File: src/rtl/seq_timer_dev.sv
// Sequencer-driven 16-bit countdown timer with 8-bit prescaler.
// Optional sticky expiry flag and CLR opcode (0x7) when SEQ_TIMER_STICKY_EN is defined.
module seq_timer_dev #(
    parameter logic [7:0]  PrescaleReset = 8'h00,
    parameter logic [15:0] CountReset    = 16'h0000
) (
    input  logic        clock,
    input  logic        reset,
    input  logic [11:0] inst,
    input  logic        inst_en,
    output logic        ready,
    output logic [7:0]  count_o
`ifdef SEQ_TIMER_STICKY_EN
    ,
    output logic        expired
`endif
);

    typedef enum logic {StIdle, StRun} state_e;

    localparam logic [3:0] OpLdl  = 4'h1;
    localparam logic [3:0] OpLdh  = 4'h2;
    localparam logic [3:0] OpLdp  = 4'h3;
    localparam logic [3:0] OpRun  = 4'h4;
    localparam logic [3:0] OpStop = 4'h5;
    localparam logic [3:0] OpSel  = 4'h6;

    state_e      r_state;
    logic [15:0] r_reload;
    logic [15:0] r_live;
    logic [7:0]  r_prescale;
    logic [7:0]  r_pact;
    logic [7:0]  r_pcnt;
    logic        r_sel;

    logic [3:0]  w_op;
    logic [7:0]  w_imm;
    logic        w_run;
    logic        w_stop;
    state_e      w_state_nxt;
    logic [15:0] w_live_nxt;
    logic [7:0]  w_pcnt_nxt;
    logic        w_sel_nxt;
    logic        w_expire;

    assign w_op   = inst[11:8];
    assign w_imm  = inst[7:0];
    assign w_run  = inst_en && (w_op == OpRun);
    assign w_stop = inst_en && (w_op == OpStop);
    assign w_sel_nxt = (inst_en && (w_op == OpSel)) ? w_imm[0] : r_sel;

    // RUN and STOP take priority over the countdown step in the same cycle.
    always_comb begin
        w_state_nxt = r_state;
        w_live_nxt  = r_live;
        w_pcnt_nxt  = r_pcnt;
        w_expire    = 1'b0;
        if (w_run) begin
            w_live_nxt  = r_reload;
            w_pcnt_nxt  = r_prescale;
            w_state_nxt = (r_reload == 16'd0) ? StIdle : StRun;
        end else if (w_stop) begin
            w_state_nxt = StIdle;
        end else if (r_state == StRun) begin
            if (r_pcnt == 8'd0) begin
                w_pcnt_nxt = r_pact;
                w_live_nxt = r_live - 16'd1;
                if (r_live == 16'd1) begin
                    w_state_nxt = StIdle;
                    w_expire    = 1'b1;
                end
            end else begin
                w_pcnt_nxt = r_pcnt - 8'd1;
            end
        end
    end

    always_ff @(posedge clock or negedge reset) begin
        if (!reset) begin
            r_state    <= StIdle;
            r_reload   <= CountReset;
            r_prescale <= PrescaleReset;
            r_pact     <= PrescaleReset;
            r_live     <= 16'd0;
            r_pcnt     <= 8'd0;
            r_sel      <= 1'b0;
            ready      <= 1'b1;
            count_o    <= 8'd0;
        end else begin
            if (inst_en && (w_op == OpLdl)) r_reload[7:0]  <= w_imm;
            if (inst_en && (w_op == OpLdh)) r_reload[15:8] <= w_imm;
            if (inst_en && (w_op == OpLdp)) r_prescale     <= w_imm;
            // Prescale in force is latched at RUN so LDP mid-count has no effect.
            if (w_run) r_pact <= r_prescale;
            r_state <= w_state_nxt;
            r_live  <= w_live_nxt;
            r_pcnt  <= w_pcnt_nxt;
            r_sel   <= w_sel_nxt;
            ready   <= (w_state_nxt == StIdle);
            count_o <= w_sel_nxt ? w_live_nxt[15:8] : w_live_nxt[7:0];
        end
    end

`ifdef SEQ_TIMER_STICKY_EN
    logic r_expired;
    logic w_clr;

    assign w_clr   = inst_en && (w_op == 4'h7);
    assign expired = r_expired;

    // Expiry wins over a CLR in the same cycle.
    always_ff @(posedge clock or negedge reset) begin
        if (!reset) begin
            r_expired <= 1'b0;
        end else if (w_expire) begin
            r_expired <= 1'b1;
        end else if (w_clr) begin
            r_expired <= 1'b0;
        end
    end
`endif

endmodule

File: config.mk
export PLATFORM = ihp-sg13g2
export DESIGN_NAME = seq_timer_dev
export DESIGN_NICKNAME = d
export VERILOG_FILES = /design/src/rtl/seq_timer_dev.sv
export SDC_FILE = /design/constraint.sdc
export NUM_CORES = 1
export LEC_CHECK = 0
export ABC_CLOCK_PERIOD_IN_PS = 1200
export BUFFER_PORTS_ARGS = -buffer_cell sg13g2_buf_4
export CORE_MARGIN = 22
export CORE_UTILIZATION = 54
export CTS_CLUSTER_SIZE = 6
export DETAILED_ROUTE_END_ITERATION = 16
export GPL_ROUTABILITY_DRIVEN = 1
export PLACE_DENSITY = 0.87
export SKIP_LAST_GASP = 1
export SLEW_MARGIN = 20
export SYNTH_ARGS = -nofsm -noshare
export SYNTH_HDL_FRONTEND = slang
export SYNTH_SLANG_ARGS = --single-unit
File: constraint.sdc
create_clock -name clock -period 1.2 [get_ports clock]
set_input_delay 0.24 -clock clock [delete_from_list [all_inputs] [get_ports clock]]
set_output_delay 0.24 -clock clock [all_outputs]
set_load 0.03 [all_outputs]
File: ihp-sg13g2_excerpts/config.mk
# From ihp-sg13g2/config.mk (excerpt)
# The design's config.mk overrides what is set with ?=.
export DONT_USE_CELLS += \
sg13g2_lgcp_1 \
sg13g2_sighold \
sg13g2_slgcp_1 \
sg13g2_dfrbp_2
export IO_PLACER_V ?= Metal2
export IO_PLACER_H ?= Metal3
export MIN_ROUTING_LAYER    ?= Metal2
export MAX_ROUTING_LAYER    ?= Metal5
File: ihp-sg13g2_excerpts/tech.lef
# From ihp-sg13g2/lef/sg13g2_tech.lef (excerpt)
LAYER Metal1
  TYPE ROUTING ;
  DIRECTION HORIZONTAL ;
  PITCH 0.42 ;
  WIDTH 0.16 ;
END Metal1
LAYER Metal2
  TYPE ROUTING ;
  DIRECTION VERTICAL ;
  PITCH 0.48 ;
  WIDTH 0.20 ;
END Metal2
LAYER Metal3
  TYPE ROUTING ;
  DIRECTION HORIZONTAL ;
  PITCH 0.42 ;
  WIDTH 0.20 ;
END Metal3
LAYER Metal4
  TYPE ROUTING ;
  DIRECTION VERTICAL ;
  PITCH 0.48 ;
  WIDTH 0.20 ;
END Metal4
LAYER Metal5
  TYPE ROUTING ;
  DIRECTION HORIZONTAL ;
  PITCH 0.42 ;
  WIDTH 0.20 ;
END Metal5
# From ihp-sg13g2/lef/sg13g2_stdcell.lef (excerpt)
SITE CoreSite
  CLASS CORE ;
  SIZE 0.48 BY 3.78 ;
END CoreSite
File: ihp-sg13g2_excerpts/setRC.tcl
# From ihp-sg13g2/setRC.tcl (excerpt)
# kohm/um and pF/um, for estimates until the routed wires are extracted.
set_layer_rc -layer Metal2 -resistance 2.53519E-03 -capacitance 1.69121E-04
set_layer_rc -layer Metal3 -resistance 1.54329E-03 -capacitance 1.82832E-04
set_layer_rc -layer Metal4 -resistance 6.31424E-04 -capacitance 1.66454E-04
set_layer_rc -layer Metal5 -resistance 6.84051E-04 -capacitance 8.57431E-05
set_wire_rc -signal -resistance 2.07259E-03 -capacitance 1.73072E-04
set_wire_rc -clock -resistance 2.48603E-03 -capacitance 1.44812E-04
File: ihp-sg13g2_excerpts/cells.lib
/* Excerpt of the cell library that the flow read, with its values unchanged. It holds, for a
   selection of cell families, the type with the most instances after synthesis of run 1. It also
   covers part of the worst setup path after synthesis of run 1. Delay tables are given for some
   arcs of that path. The other tables are samples, cut to their first index points. Other cells,
   attributes and tables are omitted. */
/* ihp-sg13g2/lib/sg13g2_stdcell_typ_1p20V_25C.lib */
library (sg13g2_stdcell_typ_1p20V_25C) {
  delay_model : table_lookup;
  capacitive_load_unit (1,pf);
  leakage_power_unit : "1pW";
  time_unit : "1ns";
  voltage_unit : "1V";
  nom_temperature : 25;
  nom_voltage : 1.2;
  operating_conditions (sg13g2_stdcell_typ_1p20V_25C) {
    process : 1;
    temperature : 25;
    voltage : 1.2;
  }
  power_lut_template (POWER_7x7ds1) {
    variable_1 : input_transition_time;
    variable_2 : total_output_net_capacitance;
  }
  lu_table_template (TIMING_DELAY_7x7ds1) {
    variable_1 : input_net_transition;
    variable_2 : total_output_net_capacitance;
  }
  power_lut_template (passive_POWER_7x1ds1) {
    variable_1 : input_transition_time;
  }
  cell (sg13g2_dfrbpq_1) {
    area : 48.9888;
    cell_leakage_power : 510.516;
    pin (Q) {
      direction : "output";
      function : "IQ";
      max_capacitance : 0.3;
      timing () {
        related_pin : "CLK";
        timing_sense : non_unate;
        timing_type : rising_edge;
        cell_fall (TIMING_DELAY_7x7ds1) {
          index_1 ("0.0186, 0.0966, 0.174, 0.3294, 0.6408, 1.263, 2.5074");
          index_2 ("0.001, 0.0234, 0.039, 0.0648, 0.108, 0.18, 0.3");
          values ( \
            "0.154285, 0.209118, 0.243731, 0.300859, 0.396453, 0.555453, 0.820278", \
            "0.191894, 0.246853, 0.281603, 0.338701, 0.434144, 0.593605, 0.857955", \
            "0.217177, 0.272107, 0.306819, 0.363899, 0.459339, 0.618299, 0.883161", \
            "0.253708, 0.308658, 0.343414, 0.400468, 0.495945, 0.654813, 0.919667", \
            "0.304544, 0.359502, 0.394272, 0.451322, 0.546755, 0.705678, 0.97054", \
            "0.373717, 0.428682, 0.463415, 0.520528, 0.615938, 0.774976, 1.03977", \
            "0.460282, 0.51517, 0.549932, 0.607023, 0.702482, 0.861511, 1.12629" \
          );
        }
      }
    }
    pin (CLK) {
      direction : "input";
      capacitance : 0.00276968;
      internal_power () {
        rise_power (passive_POWER_7x1ds1) {
          index_1 ("0.0186, 0.0966, 0.174");
          values ( \
            "0.0110468, 0.0106605, 0.0106869" \
          );
        }
      }
    }
    pin (D) {
      direction : "input";
      capacitance : 0.00141962;
    }
    pin (RESET_B) {
      direction : "input";
      capacitance : 0.00508666;
    }
    ff (IQ,IQN) {
      clear : "RESET_B'";
      clocked_on : "CLK";
      next_state : "D";
    }
  }
  cell (sg13g2_mux2_1) {
    area : 18.144;
    cell_leakage_power : 246.339;
    pin (X) {
      direction : "output";
      function : "(!S*A0)+(S*A1)";
      max_capacitance : 0.3;
      internal_power () {
        related_pin : "S";
        rise_power (POWER_7x7ds1) {
          index_1 ("0.0186, 0.0966, 0.174");
          index_2 ("0.001, 0.0234, 0.039");
          values ( \
            "0.00907677, 0.00945737, 0.00948487", \
            "0.00898543, 0.00934673, 0.00940513", \
            "0.00895423, 0.00924473, 0.00930633" \
          );
        }
      }
    }
    pin (A0) {
      direction : "input";
      capacitance : 0.00278055;
    }
    pin (A1) {
      direction : "input";
      capacitance : 0.00288461;
    }
    pin (S) {
      direction : "input";
      capacitance : 0.00505031;
    }
  }
  cell (sg13g2_nor3_1) {
    area : 9.072;
    cell_leakage_power : 95.0841;
    pin (Y) {
      direction : "output";
      function : "!(A+B+C)";
      max_capacitance : 0.3;
      timing () {
        related_pin : "B";
        timing_sense : negative_unate;
        timing_type : combinational;
        cell_rise (TIMING_DELAY_7x7ds1) {
          index_1 ("0.0186, 0.0966, 0.174, 0.3294, 0.6408, 1.263, 2.5074");
          index_2 ("0.001, 0.0234, 0.039, 0.0648, 0.108, 0.18, 0.3");
          values ( \
            "0.0713288, 0.270165, 0.406929, 0.632144, 1.00944, 1.63824, 2.68612", \
            "0.0964829, 0.298894, 0.436026, 0.66196, 1.03993, 1.66866, 2.71678", \
            "0.112423, 0.325133, 0.462346, 0.688677, 1.06671, 1.69619, 2.74478", \
            "0.133441, 0.375226, 0.51581, 0.743072, 1.12124, 1.75103, 2.80035", \
            "0.161297, 0.45986, 0.614888, 0.851935, 1.23404, 1.86441, 2.91316", \
            "0.203621, 0.587076, 0.772111, 1.03961, 1.44614, 2.08793, 3.13766", \
            "0.268895, 0.768212, 1.00489, 1.33168, 1.80298, 2.50073, 3.58586" \
          );
        }
      }
    }
    pin (A) {
      direction : "input";
      capacitance : 0.00301098;
    }
    pin (B) {
      direction : "input";
      capacitance : 0.00302226;
    }
    pin (C) {
      direction : "input";
      capacitance : 0.00289876;
    }
  }
  cell (sg13g2_o21ai_1) {
    area : 9.072;
    cell_leakage_power : 126.64;
    pin (Y) {
      direction : "output";
      function : "!((A1+A2)*B1)";
      max_capacitance : 0.3;
    }
    pin (A1) {
      direction : "input";
      capacitance : 0.00337155;
    }
    pin (A2) {
      direction : "input";
      capacitance : 0.0033406;
    }
    pin (B1) {
      direction : "input";
      capacitance : 0.00320963;
    }
  }
  cell (sg13g2_or4_1) {
    area : 14.5152;
    pin (X) {
      direction : "output";
      function : "(A+B+C+D)";
      max_capacitance : 0.3;
      timing () {
        related_pin : "A";
        timing_sense : positive_unate;
        timing_type : combinational;
        cell_fall (TIMING_DELAY_7x7ds1) {
          index_1 ("0.0186, 0.0966, 0.174, 0.3294, 0.6408, 1.263, 2.5074");
          index_2 ("0.001, 0.0234, 0.039, 0.0648, 0.108, 0.18, 0.3");
          values ( \
            "0.186325, 0.273292, 0.314355, 0.376627, 0.47518, 0.635858, 0.90263", \
            "0.21251, 0.299456, 0.341238, 0.403, 0.501472, 0.662333, 0.928837", \
            "0.231399, 0.318971, 0.360401, 0.422785, 0.520952, 0.681753, 0.948369", \
            "0.259576, 0.349301, 0.391453, 0.454151, 0.552887, 0.713769, 0.980452", \
            "0.297874, 0.392412, 0.436033, 0.500334, 0.599201, 0.760749, 1.0277", \
            "0.342544, 0.448359, 0.494647, 0.560988, 0.661532, 0.823234, 1.09098", \
            "0.390952, 0.517973, 0.570618, 0.642783, 0.748923, 0.912335, 1.18113" \
          );
        }
      }
    }
    pin (A) {
      direction : "input";
      capacitance : 0.00258785;
    }
    pin (B) {
      direction : "input";
      capacitance : 0.00249715;
    }
    pin (C) {
      direction : "input";
      capacitance : 0.00246439;
    }
    pin (D) {
      direction : "input";
      capacitance : 0.00238229;
    }
  }
  cell (sg13g2_xor2_1) {
    area : 14.5152;
    cell_leakage_power : 184.817;
    pin (X) {
      direction : "output";
      function : "(A^B)";
      max_capacitance : 0.3;
    }
    pin (A) {
      direction : "input";
      capacitance : 0.00574527;
    }
    pin (B) {
      direction : "input";
      capacitance : 0.00513561;
    }
  }
}
-- Word level (Yosys, flattened, before mapping)
Cells that the tools add are included.
W data, S select, Z words.
- flip-flop bits (word level): 67
- output and inout bits: 9
- bits of input ports: 15
- bitwise logic cells: 1
- muxes and demuxes: 16
- add/sub/neg operators: 2
- eq/ne operators: 8
- reduce and logical (&&, ||, !) cells: 10
- operator list (operator ; number):
    $mux W16 ; 4
    $mux W8 ; 5
    $eq A16 B1 Y1 const B ; 1
    $logic_not A16 Y1 ; 1
    $sub A16 B1 Y16 const B ; 1
    $eq A4 B3 Y1 const B ; 3
    $eq A4 B2 Y1 const B ; 2
    $logic_not A8 Y1 ; 1
    $sub A8 B1 Y8 const B ; 1
    $mux W1 ; 7
    $logic_and A1 B1 Y1 ; 6
    $eq A4 B1 Y1 const B ; 1
    $ne A2 B2 Y1 const B ; 1
    $reduce_and A2 Y1 ; 1
    $reduce_bool A2 Y1 ; 1
    $not A1 Y1 ; 1

-- Longest topological paths before layout
Gate-level depths: netlist of run 1.
- depth after elaboration: 7
- gate-level depth with buffers: 7
- mapped depth without buffers: 5

-- Worst setup path after synthesis of run 1
OpenSTA, ideal clock, no wires.
- kind: flip-flop to flip-flop
- start point: register r_pcnt[0]
- end point: register count_o[0]
- data arrival time: 1.204 ns
- stages on the path, launching flop included: 7
- clock period less this slack: 1.324 ns
- setup time: 0.120 ns
- path slack: -0.124 ns
- required time: 1.080 ns
- cell sequence: dfrbpq_1 -> or4_1 -> or4_1 -> buf_4 -> nor3_1 -> xor2_1 -> mux4_1
- longest elaborated chain between the ends: 6
- ends and longest elaborated chain (what ; line ; source):
    from (decl) ; 33 ; logic [7:0] r_pcnt;
    from (signal assigned) ; 97 ; r_pcnt <= w_pcnt_nxt;
    $logic_not A8 Y1 ; 65 ; if (r_pcnt == 8'd0) begin
    $mux W16 ; 65 ;
    $mux W16 ; 64 ; end else if (r_state == StRun) begin
    $mux W16 ; 62 ; end else if (w_stop) begin
    $mux W16 ; 58 ; if (w_run) begin
    $mux W8 ; 100 ; count_o <= w_sel_nxt ? w_live_nxt[15:8] : w_live_nxt[7:0];
    to (signal assigned) ; 100 ;
    to (decl) ; 12 ; output logic [7:0] count_o
Every way passes these cells.
A chain may end at the register's enable or synchronous reset.

-- Worst setup path after layout of run 1
- start point: register r_pcnt[4]
- end point: register r_live[2]
- longest elaborated chain between the ends: 5
- ends and longest elaborated chain (what ; line ; source):
    $logic_not A8 Y1 ; 65 ;
    $mux W16 ; 65 ;
    $mux W16 ; 64 ;
    $mux W16 ; 62 ;
    $mux W16 ; 58 ;
    named net w_live_nxt[2] ; 41 ; logic [15:0] w_live_nxt;
    to (signal assigned) ; 96 ; r_live <= w_live_nxt;
    to (decl) ; 30 ; logic [15:0] r_live;
The timed path passes the listed nets, and every way through them passes these cells.

-- The excerpt's cells in the synthesized netlist of run 1
- cells by type (cell type ; number ; area of all instances (sq um)):
    dfrbpq_1 ; 67 ; 3282.2
    mux2_1 ; 46 ; 834.6
    nor3_1 ; 15 ; 136.1
    xor2_1 ; 14 ; 203.2
    o21ai_1 ; 14 ; 127.0
    or4_1 ; 4 ; 58.1
    types not in the excerpt (21) ; 105 ; 1317.3
    total ; 265 ; 5958.5

-- Worst setup path after synthesis of run 1, arc by arc
OpenSTA, ideal clock, no wires.
- kind: flip-flop to flip-flop
- launch clock arrival: 0.0000 ns
- arcs (cell type ; timing arc ; transitions ; input transition (ns) ; load capacitance (pF) ; cell delay (ns)):
    dfrbpq_1 ; CLK to Q ; rise to fall ; 0.0000 ; 0.0202 ; 0.1924
    or4_1 ; A to X ; fall to fall ; 0.0697 ; 0.0151 ; 0.2583
    or4_1 ; D to X ; fall to fall ; 0.0808 ; 0.0145 ; 0.2136
    buf_4 ; A to X ; fall to fall ; 0.0786 ; 0.0389 ; 0.1178
    nor3_1 ; B to Y ; fall to rise ; 0.0454 ; 0.0052 ; 0.1176
    xor2_1 ; B to X ; rise to rise ; 0.1097 ; 0.0058 ; 0.1378
    mux4_1 ; A3 to X ; rise to rise ; 0.0776 ; 0.0014 ; 0.1668
- data arrival time: 1.2044 ns
- required time: 1.0804 ns
- path slack: -0.1240 ns

==> reports/results.ini, run 1 <==
[cells_and_area]
diodes=0
syn2layout_area_growth_pct=26.2
final_common_cell=dfrbpq_1
final_area_sq_um=7520
finalNonFillerCells=386
fin_nets=390
drive_gt1_frac=0.249
post-route-util=0.704
final_cell_mix=dfrbpq_1, buf_1, mux2_1

[outcome]
status=finished with violations
violations=max-fanout violations, negative setup slack

[cts]
cts_buffer_depth=2
numClockSinks=67
clock_latency_ps=340
cts_root_buf=buf_4
numCtsBuffers=17
htree_levels=4
cts_tree=built
clkTransAtPathRegs_ps=40

[worst_hold_path]
worstHoldStart=inst[3]
hold_path_end=r_reload[11]
hp-class=input pin to flip-flop
whs_path_depth=2

[setup_path]
worstPathCellList=or4_1, or4_1, buf_1, nor3_2, xor2_1, buf_1, mux2_1
crit_path_start_kind=flip-flop
r2r_end=r_live[2]
reg2reg_from=r_pcnt[4]
r2r_slack_ps=-180
worstPathArrival_ps=1600
rr_worst_depth=7
critPathSlowestCell=xor2_1
required_ps=1420
end_kind=flip-flop
worst-path-max-fanout=4
critPathKind=flip-flop to flip-flop
max_stage_delay_ps=230

[synth]
yosysSeqAreaShare=0.551
synth_area_per_cell_sq_um=22.5
synthCells=265
ys_warn_count=1
synth.distinct_cells=27
ys_seq_elements=67
ys.flop_type=dfrbpq_1
syn_area_sq_um=5960
synthesis.nets=280

[power]
power.density_nw_per_um2=1100
total_power_mw=8.27
vdd_drop_max_mv=11.4
p_leak_nw=261

[place]
hpwl_um=8270
post-place-ws_ps=-130
port-buffer-count=23
place_area_sq_um=6890
dp.cells=350
place_congestion=0.510

[timing]
relSlewSlack=0.896
period_share=1.15
skew_ps=6.80
finalHoldViolations=0
fmax_mhz=725
slew_viol_final=0
finalHoldWorstSlack_ps=104
setup_ws_ps=-179
period_needed_ps=1380
drv_fanout=1
tns_ps=-2580
setup_viol=30
grt_setup_unrepaired=yes
worst_slew_pin_slew_ps=260

[global_route]
antenna_found_initial=0
grt_pass1_wl_um=18400
grt_pass1_vias=2622
grt.overflow.total=0
grt_max_degree=17
grt_usage=0.0769

[drt]
drt_wl_total_um=11700
drt-pass1-iter-count=4
wire_per_inst_um=30.2
drc_errors=0
vias=2543
ant_nets=0
first_iter_violations=193
vias_per_cell=6.59

[die]
nWellTaps=0
row_count=27
die_h_um=149
ioPinCount=24
fp.coreArea_sq_um=10700
fp.dieArea_sq_um=22200
die_w_um=149
start_util=0.558

[flow_run]
max_cap_viol_count=0

-- kinds of logic after synthesis --
logic type | share of synthesized area
flops | 0.551
mux | 0.208
simple gates | 0.139
xor+xnor | 0.0365
buf+inv | 0.0359
compound gates | 0.0295
-- routing by layer --
metal / part of all wire / up-vias / routed length (um) / track usage
Metal5: 0 / - / 0 / 0
Metal2: 0.54 / 1179 / 6290 / 0.208
Metal1: - / 1262 / - / -
Metal4: 0.058 / 0 / 677 / 0.00401
Metal3: 0.40 / 102 / 4690 / 0.108
-- layout make-up --
cell class / instances / area, sq um
Sequential cell: 67 / 3290
Fill cell: 444 / 3160
Inverter: 11 / 59.9
Clock inverter: 13 / 70.8
Timing Repair Buffer: 106 / 1130
Clock buffer: 17 / 392
Multi-Input combinational cell: 172 / 2580
-- synth_stat cells (2+ instances only) --
cell type,number,share of area
a21oi_1,4,0.0061
buf_1,10,0.012
buf_4,3,0.0073
dfrbpq_1,67,0.55
inv_1,11,0.010
mux2_1,46,0.14
mux2_2,5,0.017
mux4_1,8,0.051
nand2_1,10,0.012
nand2b_1,5,0.0076
nand3_1,3,0.0046
nand3b_1,2,0.0043
nand4_1,3,0.0055
nor2_1,7,0.0085
nor2b_1,4,0.0061
nor3_1,15,0.023
nor4_1,12,0.022
nor4_2,6,0.022
o21ai_1,14,0.021
or2_1,5,0.0076
or3_1,3,0.0064
or4_1,4,0.0097
xor2_1,14,0.034
-- where the power goes --
group	switching (mW)	total (mW)	internal, mW
registers	0.359	4.42	4.06
logic	1.01	2.15	1.14
clock network	0.663	1.70	1.04
-- worst max-delay path by stage --
| stage | start | to | slack (ps) | cells past startpoint |
|---|---|---|---|---|
| after detailed placement | inst[11] | r_pcnt[6] | -130 | 9 |
| after floorplan | r_pcnt[2] | count_o[6] | -110 | 6 |
| after global placement | r_pcnt[4] | count_o[4] | -100 | 6 |
| after CTS | r_pcnt[4] | count_o[4] | -150 | 6 |
| final | r_pcnt[4] | r_live[2] | -180 | 7 |
| after global routing | r_pcnt[2] | count_o[2] | -240 | 6 |
-- registers in the layout, indices dropped and copies added (netlist names) --
register	flops
r_live	16
r_sel	1
r_reload	16
r_pcnt	8
r_prescale	8
r_pact	8
ready	1
r_state	1
count_o	8
-- repair_timing --
action	in CTS	in global routing
gates resized for setup	15	5
setup buffers	6	2
pin swaps	12	8
endpoints found under the setup margin	30	32
hold buffers	0	0
-- worst max-delay path: cells and delay by family (launching register included) --
kind | cells | cell delay [ps]
buf+inv | 2 | 230
mux | 1 | 100
simple gates | 3 | 530
flops | 1 | 190
xor+xnor | 1 | 230
No activity file was read; power rests on OpenSTA's default activity.
==> inputs of run 2 (changes only) <==
--- a/config.mk
+++ b/config.mk
@@ -12,6 +12,7 @@
 export CTS_CLUSTER_SIZE = 6
 export DETAILED_ROUTE_END_ITERATION = 16
 export GPL_ROUTABILITY_DRIVEN = 1
+export GPL_TIMING_DRIVEN = 0
 export PLACE_DENSITY = 0.87
 export SKIP_LAST_GASP = 1
 export SLEW_MARGIN = 20
==> run 2 against run 1 <==
The flow still finishes with violations (max-fanout violations, negative setup slack). Largest power group unchanged. Clock power about the same. Fmax fell by 9.3%. Final cell count is 4.4% lower. Hold slack got worse by 1.1 ps. Global-route usage is essentially flat. Clock skew is 0.88 ps lower. Via count decreased by 0.63%. Critical path depth increased by 1. Critical endpoint is now count_o[7]. Core utilization down 1.0 points. First-iteration DRC count decreased by 11%. Highest routed layer is now Metal5. Sequential share of layout area is 0.75 points higher.
==> reports/results.ini, run 2 (synthesized netlist as in run 1, its figures left out) <==
[setup_path]
crit_path_end=count_o[7]
worst-path-max-fanout=7
crit_path_start_kind=flip-flop
r2r_slack_ps=-320
reg2reg_from=r_pcnt[2]
r2r_end=count_o[7]
rr_worst_depth=8
cp-startpoint=r_pcnt[2]
worstPathArrival_ps=1730
critPathKind=flip-flop to flip-flop
end_kind=flip-flop
required_ps=1410

[drt]
drt-pass1-iter-count=4
first_iter_violations=171
drt_wl_total_um=12100
vias_per_cell=6.85
wire_per_inst_um=32.8
vias=2527
ant_nets=0
drc_errors=0

[worst_hold_path]
hp-class=input pin to flip-flop

[power]
power.density_nw_per_um2=1110
combPwrFrac=0.252
clkPwrFrac=0.203
switching_share=0.241
vdd_drop_max_mv=13.0
p_seq_frac=0.545
internal_power_mw=6.24
total_power_mw=8.22
switching_power_mw=1.98
p_leak_nw=265

[cells_and_area]
final_area_sq_um=7410
drive_gt1_frac=0.257
syn2layout_area_growth_pct=24.4
fin_nets=373
final_common_cell=dfrbpq_1
fillerInstances=444
final_cell_mix=dfrbpq_1, mux2_1, buf_1
reg_top3=r_live (16), r_reload (16)
diodes=0

[global_route]
grt_max_degree=17
grt.overflow.total=0
grt_pass1_vias=2453
antenna_found_initial=0
grt_usage=0.0768
grt_pass1_wl_um=18200

[cts]
hold_buffers=0
numClockSinks=67
htree_levels=4
cts_tree=built
cts_buffer_depth=2
clock_latency_ps=340
clkTransAtPathRegs_ps=30
numCtsBuffers=17
cts_root_buf=buf_4

[timing]
finalHoldWorstSlack_ps=103
setup_viol=30
skew_ps=5.91
relSlewSlack=0.840
grt_setup_unrepaired=yes
drv_fanout=1
slew_viol_final=0
setup_ws_ps=-321
fmax_mhz=657
worst_slew_pin_slew_ps=402
period_needed_ps=1520
period_share=1.27
finalHoldViolations=0

[place]
hpwl_um=8010
port-buffer-count=23
place_congestion=0.509
place_area_sq_um=6470

[die]
die_w_um=149
die_h_um=149
fp.dieArea_sq_um=22200
fp.coreArea_sq_um=10700
ioPinCount=24
row_count=27
nWellTaps=0
start_util=0.558

[outcome]
violations=max-fanout violations, negative setup slack
status=finished with violations

[flow_run]
max_cap_viol_count=0

==> run 2: critical path, stage by stage (launching register included) <==
cell	delay, ps
dfrbpq_2	200
or4_1	220
or4_1	250
buf_8	110
buf_16	70
buf_1	70
nor4_2	120
xor2_1	170
mux4_1	190
==> run 2: layout make-up <==
type / count / area (sq um) / share of cell area
Buffer: 15 / 176 / 0.0237
Clock buffer: 17 / 392 / 0.0529
Clock inverter: 13 / 70.8 / 0.00955
Inverter: 11 / 59.9 / 0.00808
Multi-Input combinational cell: 172 / 2590 / 0.350
Sequential cell: 67 / 3290 / 0.445
Timing Repair Buffer: 74 / 827 / 0.112
==> run 2: power by group through the flow <==
stage	combinational [mW]	clock [mW]	sequential (mW)
after floorplan	1.14	0	4.44
after global placement	1.58	0	4.44
after detailed placement	1.67	0	4.47
after CTS	1.89	1.68	4.45
after global routing	2.20	1.79	4.54
final	2.07	1.67	4.48
==> run 2: timing repair <==
action,4_1_cts,5_1_grt
endpoints found under the hold margin,0,0
setup buffers,22,7
pin swaps,17,14
gates resized for setup,25,17
setup endpoints to repair,39,39
==> run 2: through the flow <==
stage,setup slack (ps),setup TNS [ps],instances,utilization
finish,-321,-6050,369,0.694
floorplan,-112,-1300,265,-
CTS,-297,-5020,362,0.680
global route,-389,-8080,369,0.694
detailed placement,-613,-17680,310,0.606
global placement,-335,-9300,288,0.591
==> run 2: how the worst min path moves through the flow <==
stage	startpoint	to	slack [ps]	cells past startpoint
floorplan	r_prescale[1]	r_pact[1]	270	2
global placement	r_prescale[2]	r_pact[2]	290	2
detailed placement	r_prescale[2]	r_pact[2]	290	2
CTS	inst[4]	r_reload[4]	90	2
global route	inst[1]	r_reload[9]	70	2
finish	inst[3]	r_prescale[3]	100	2
==> run 2: per-layer routing <==
layer,global-route usage,wire (um),part of all wire,vias to the layer above
Metal1,-,-,-,1225
Metal2,0.212,6470,0.54,1174
Metal5,0,4,0.00033,-
Metal4,0.00127,835,0.069,2
Metal3,0.107,4780,0.40,126
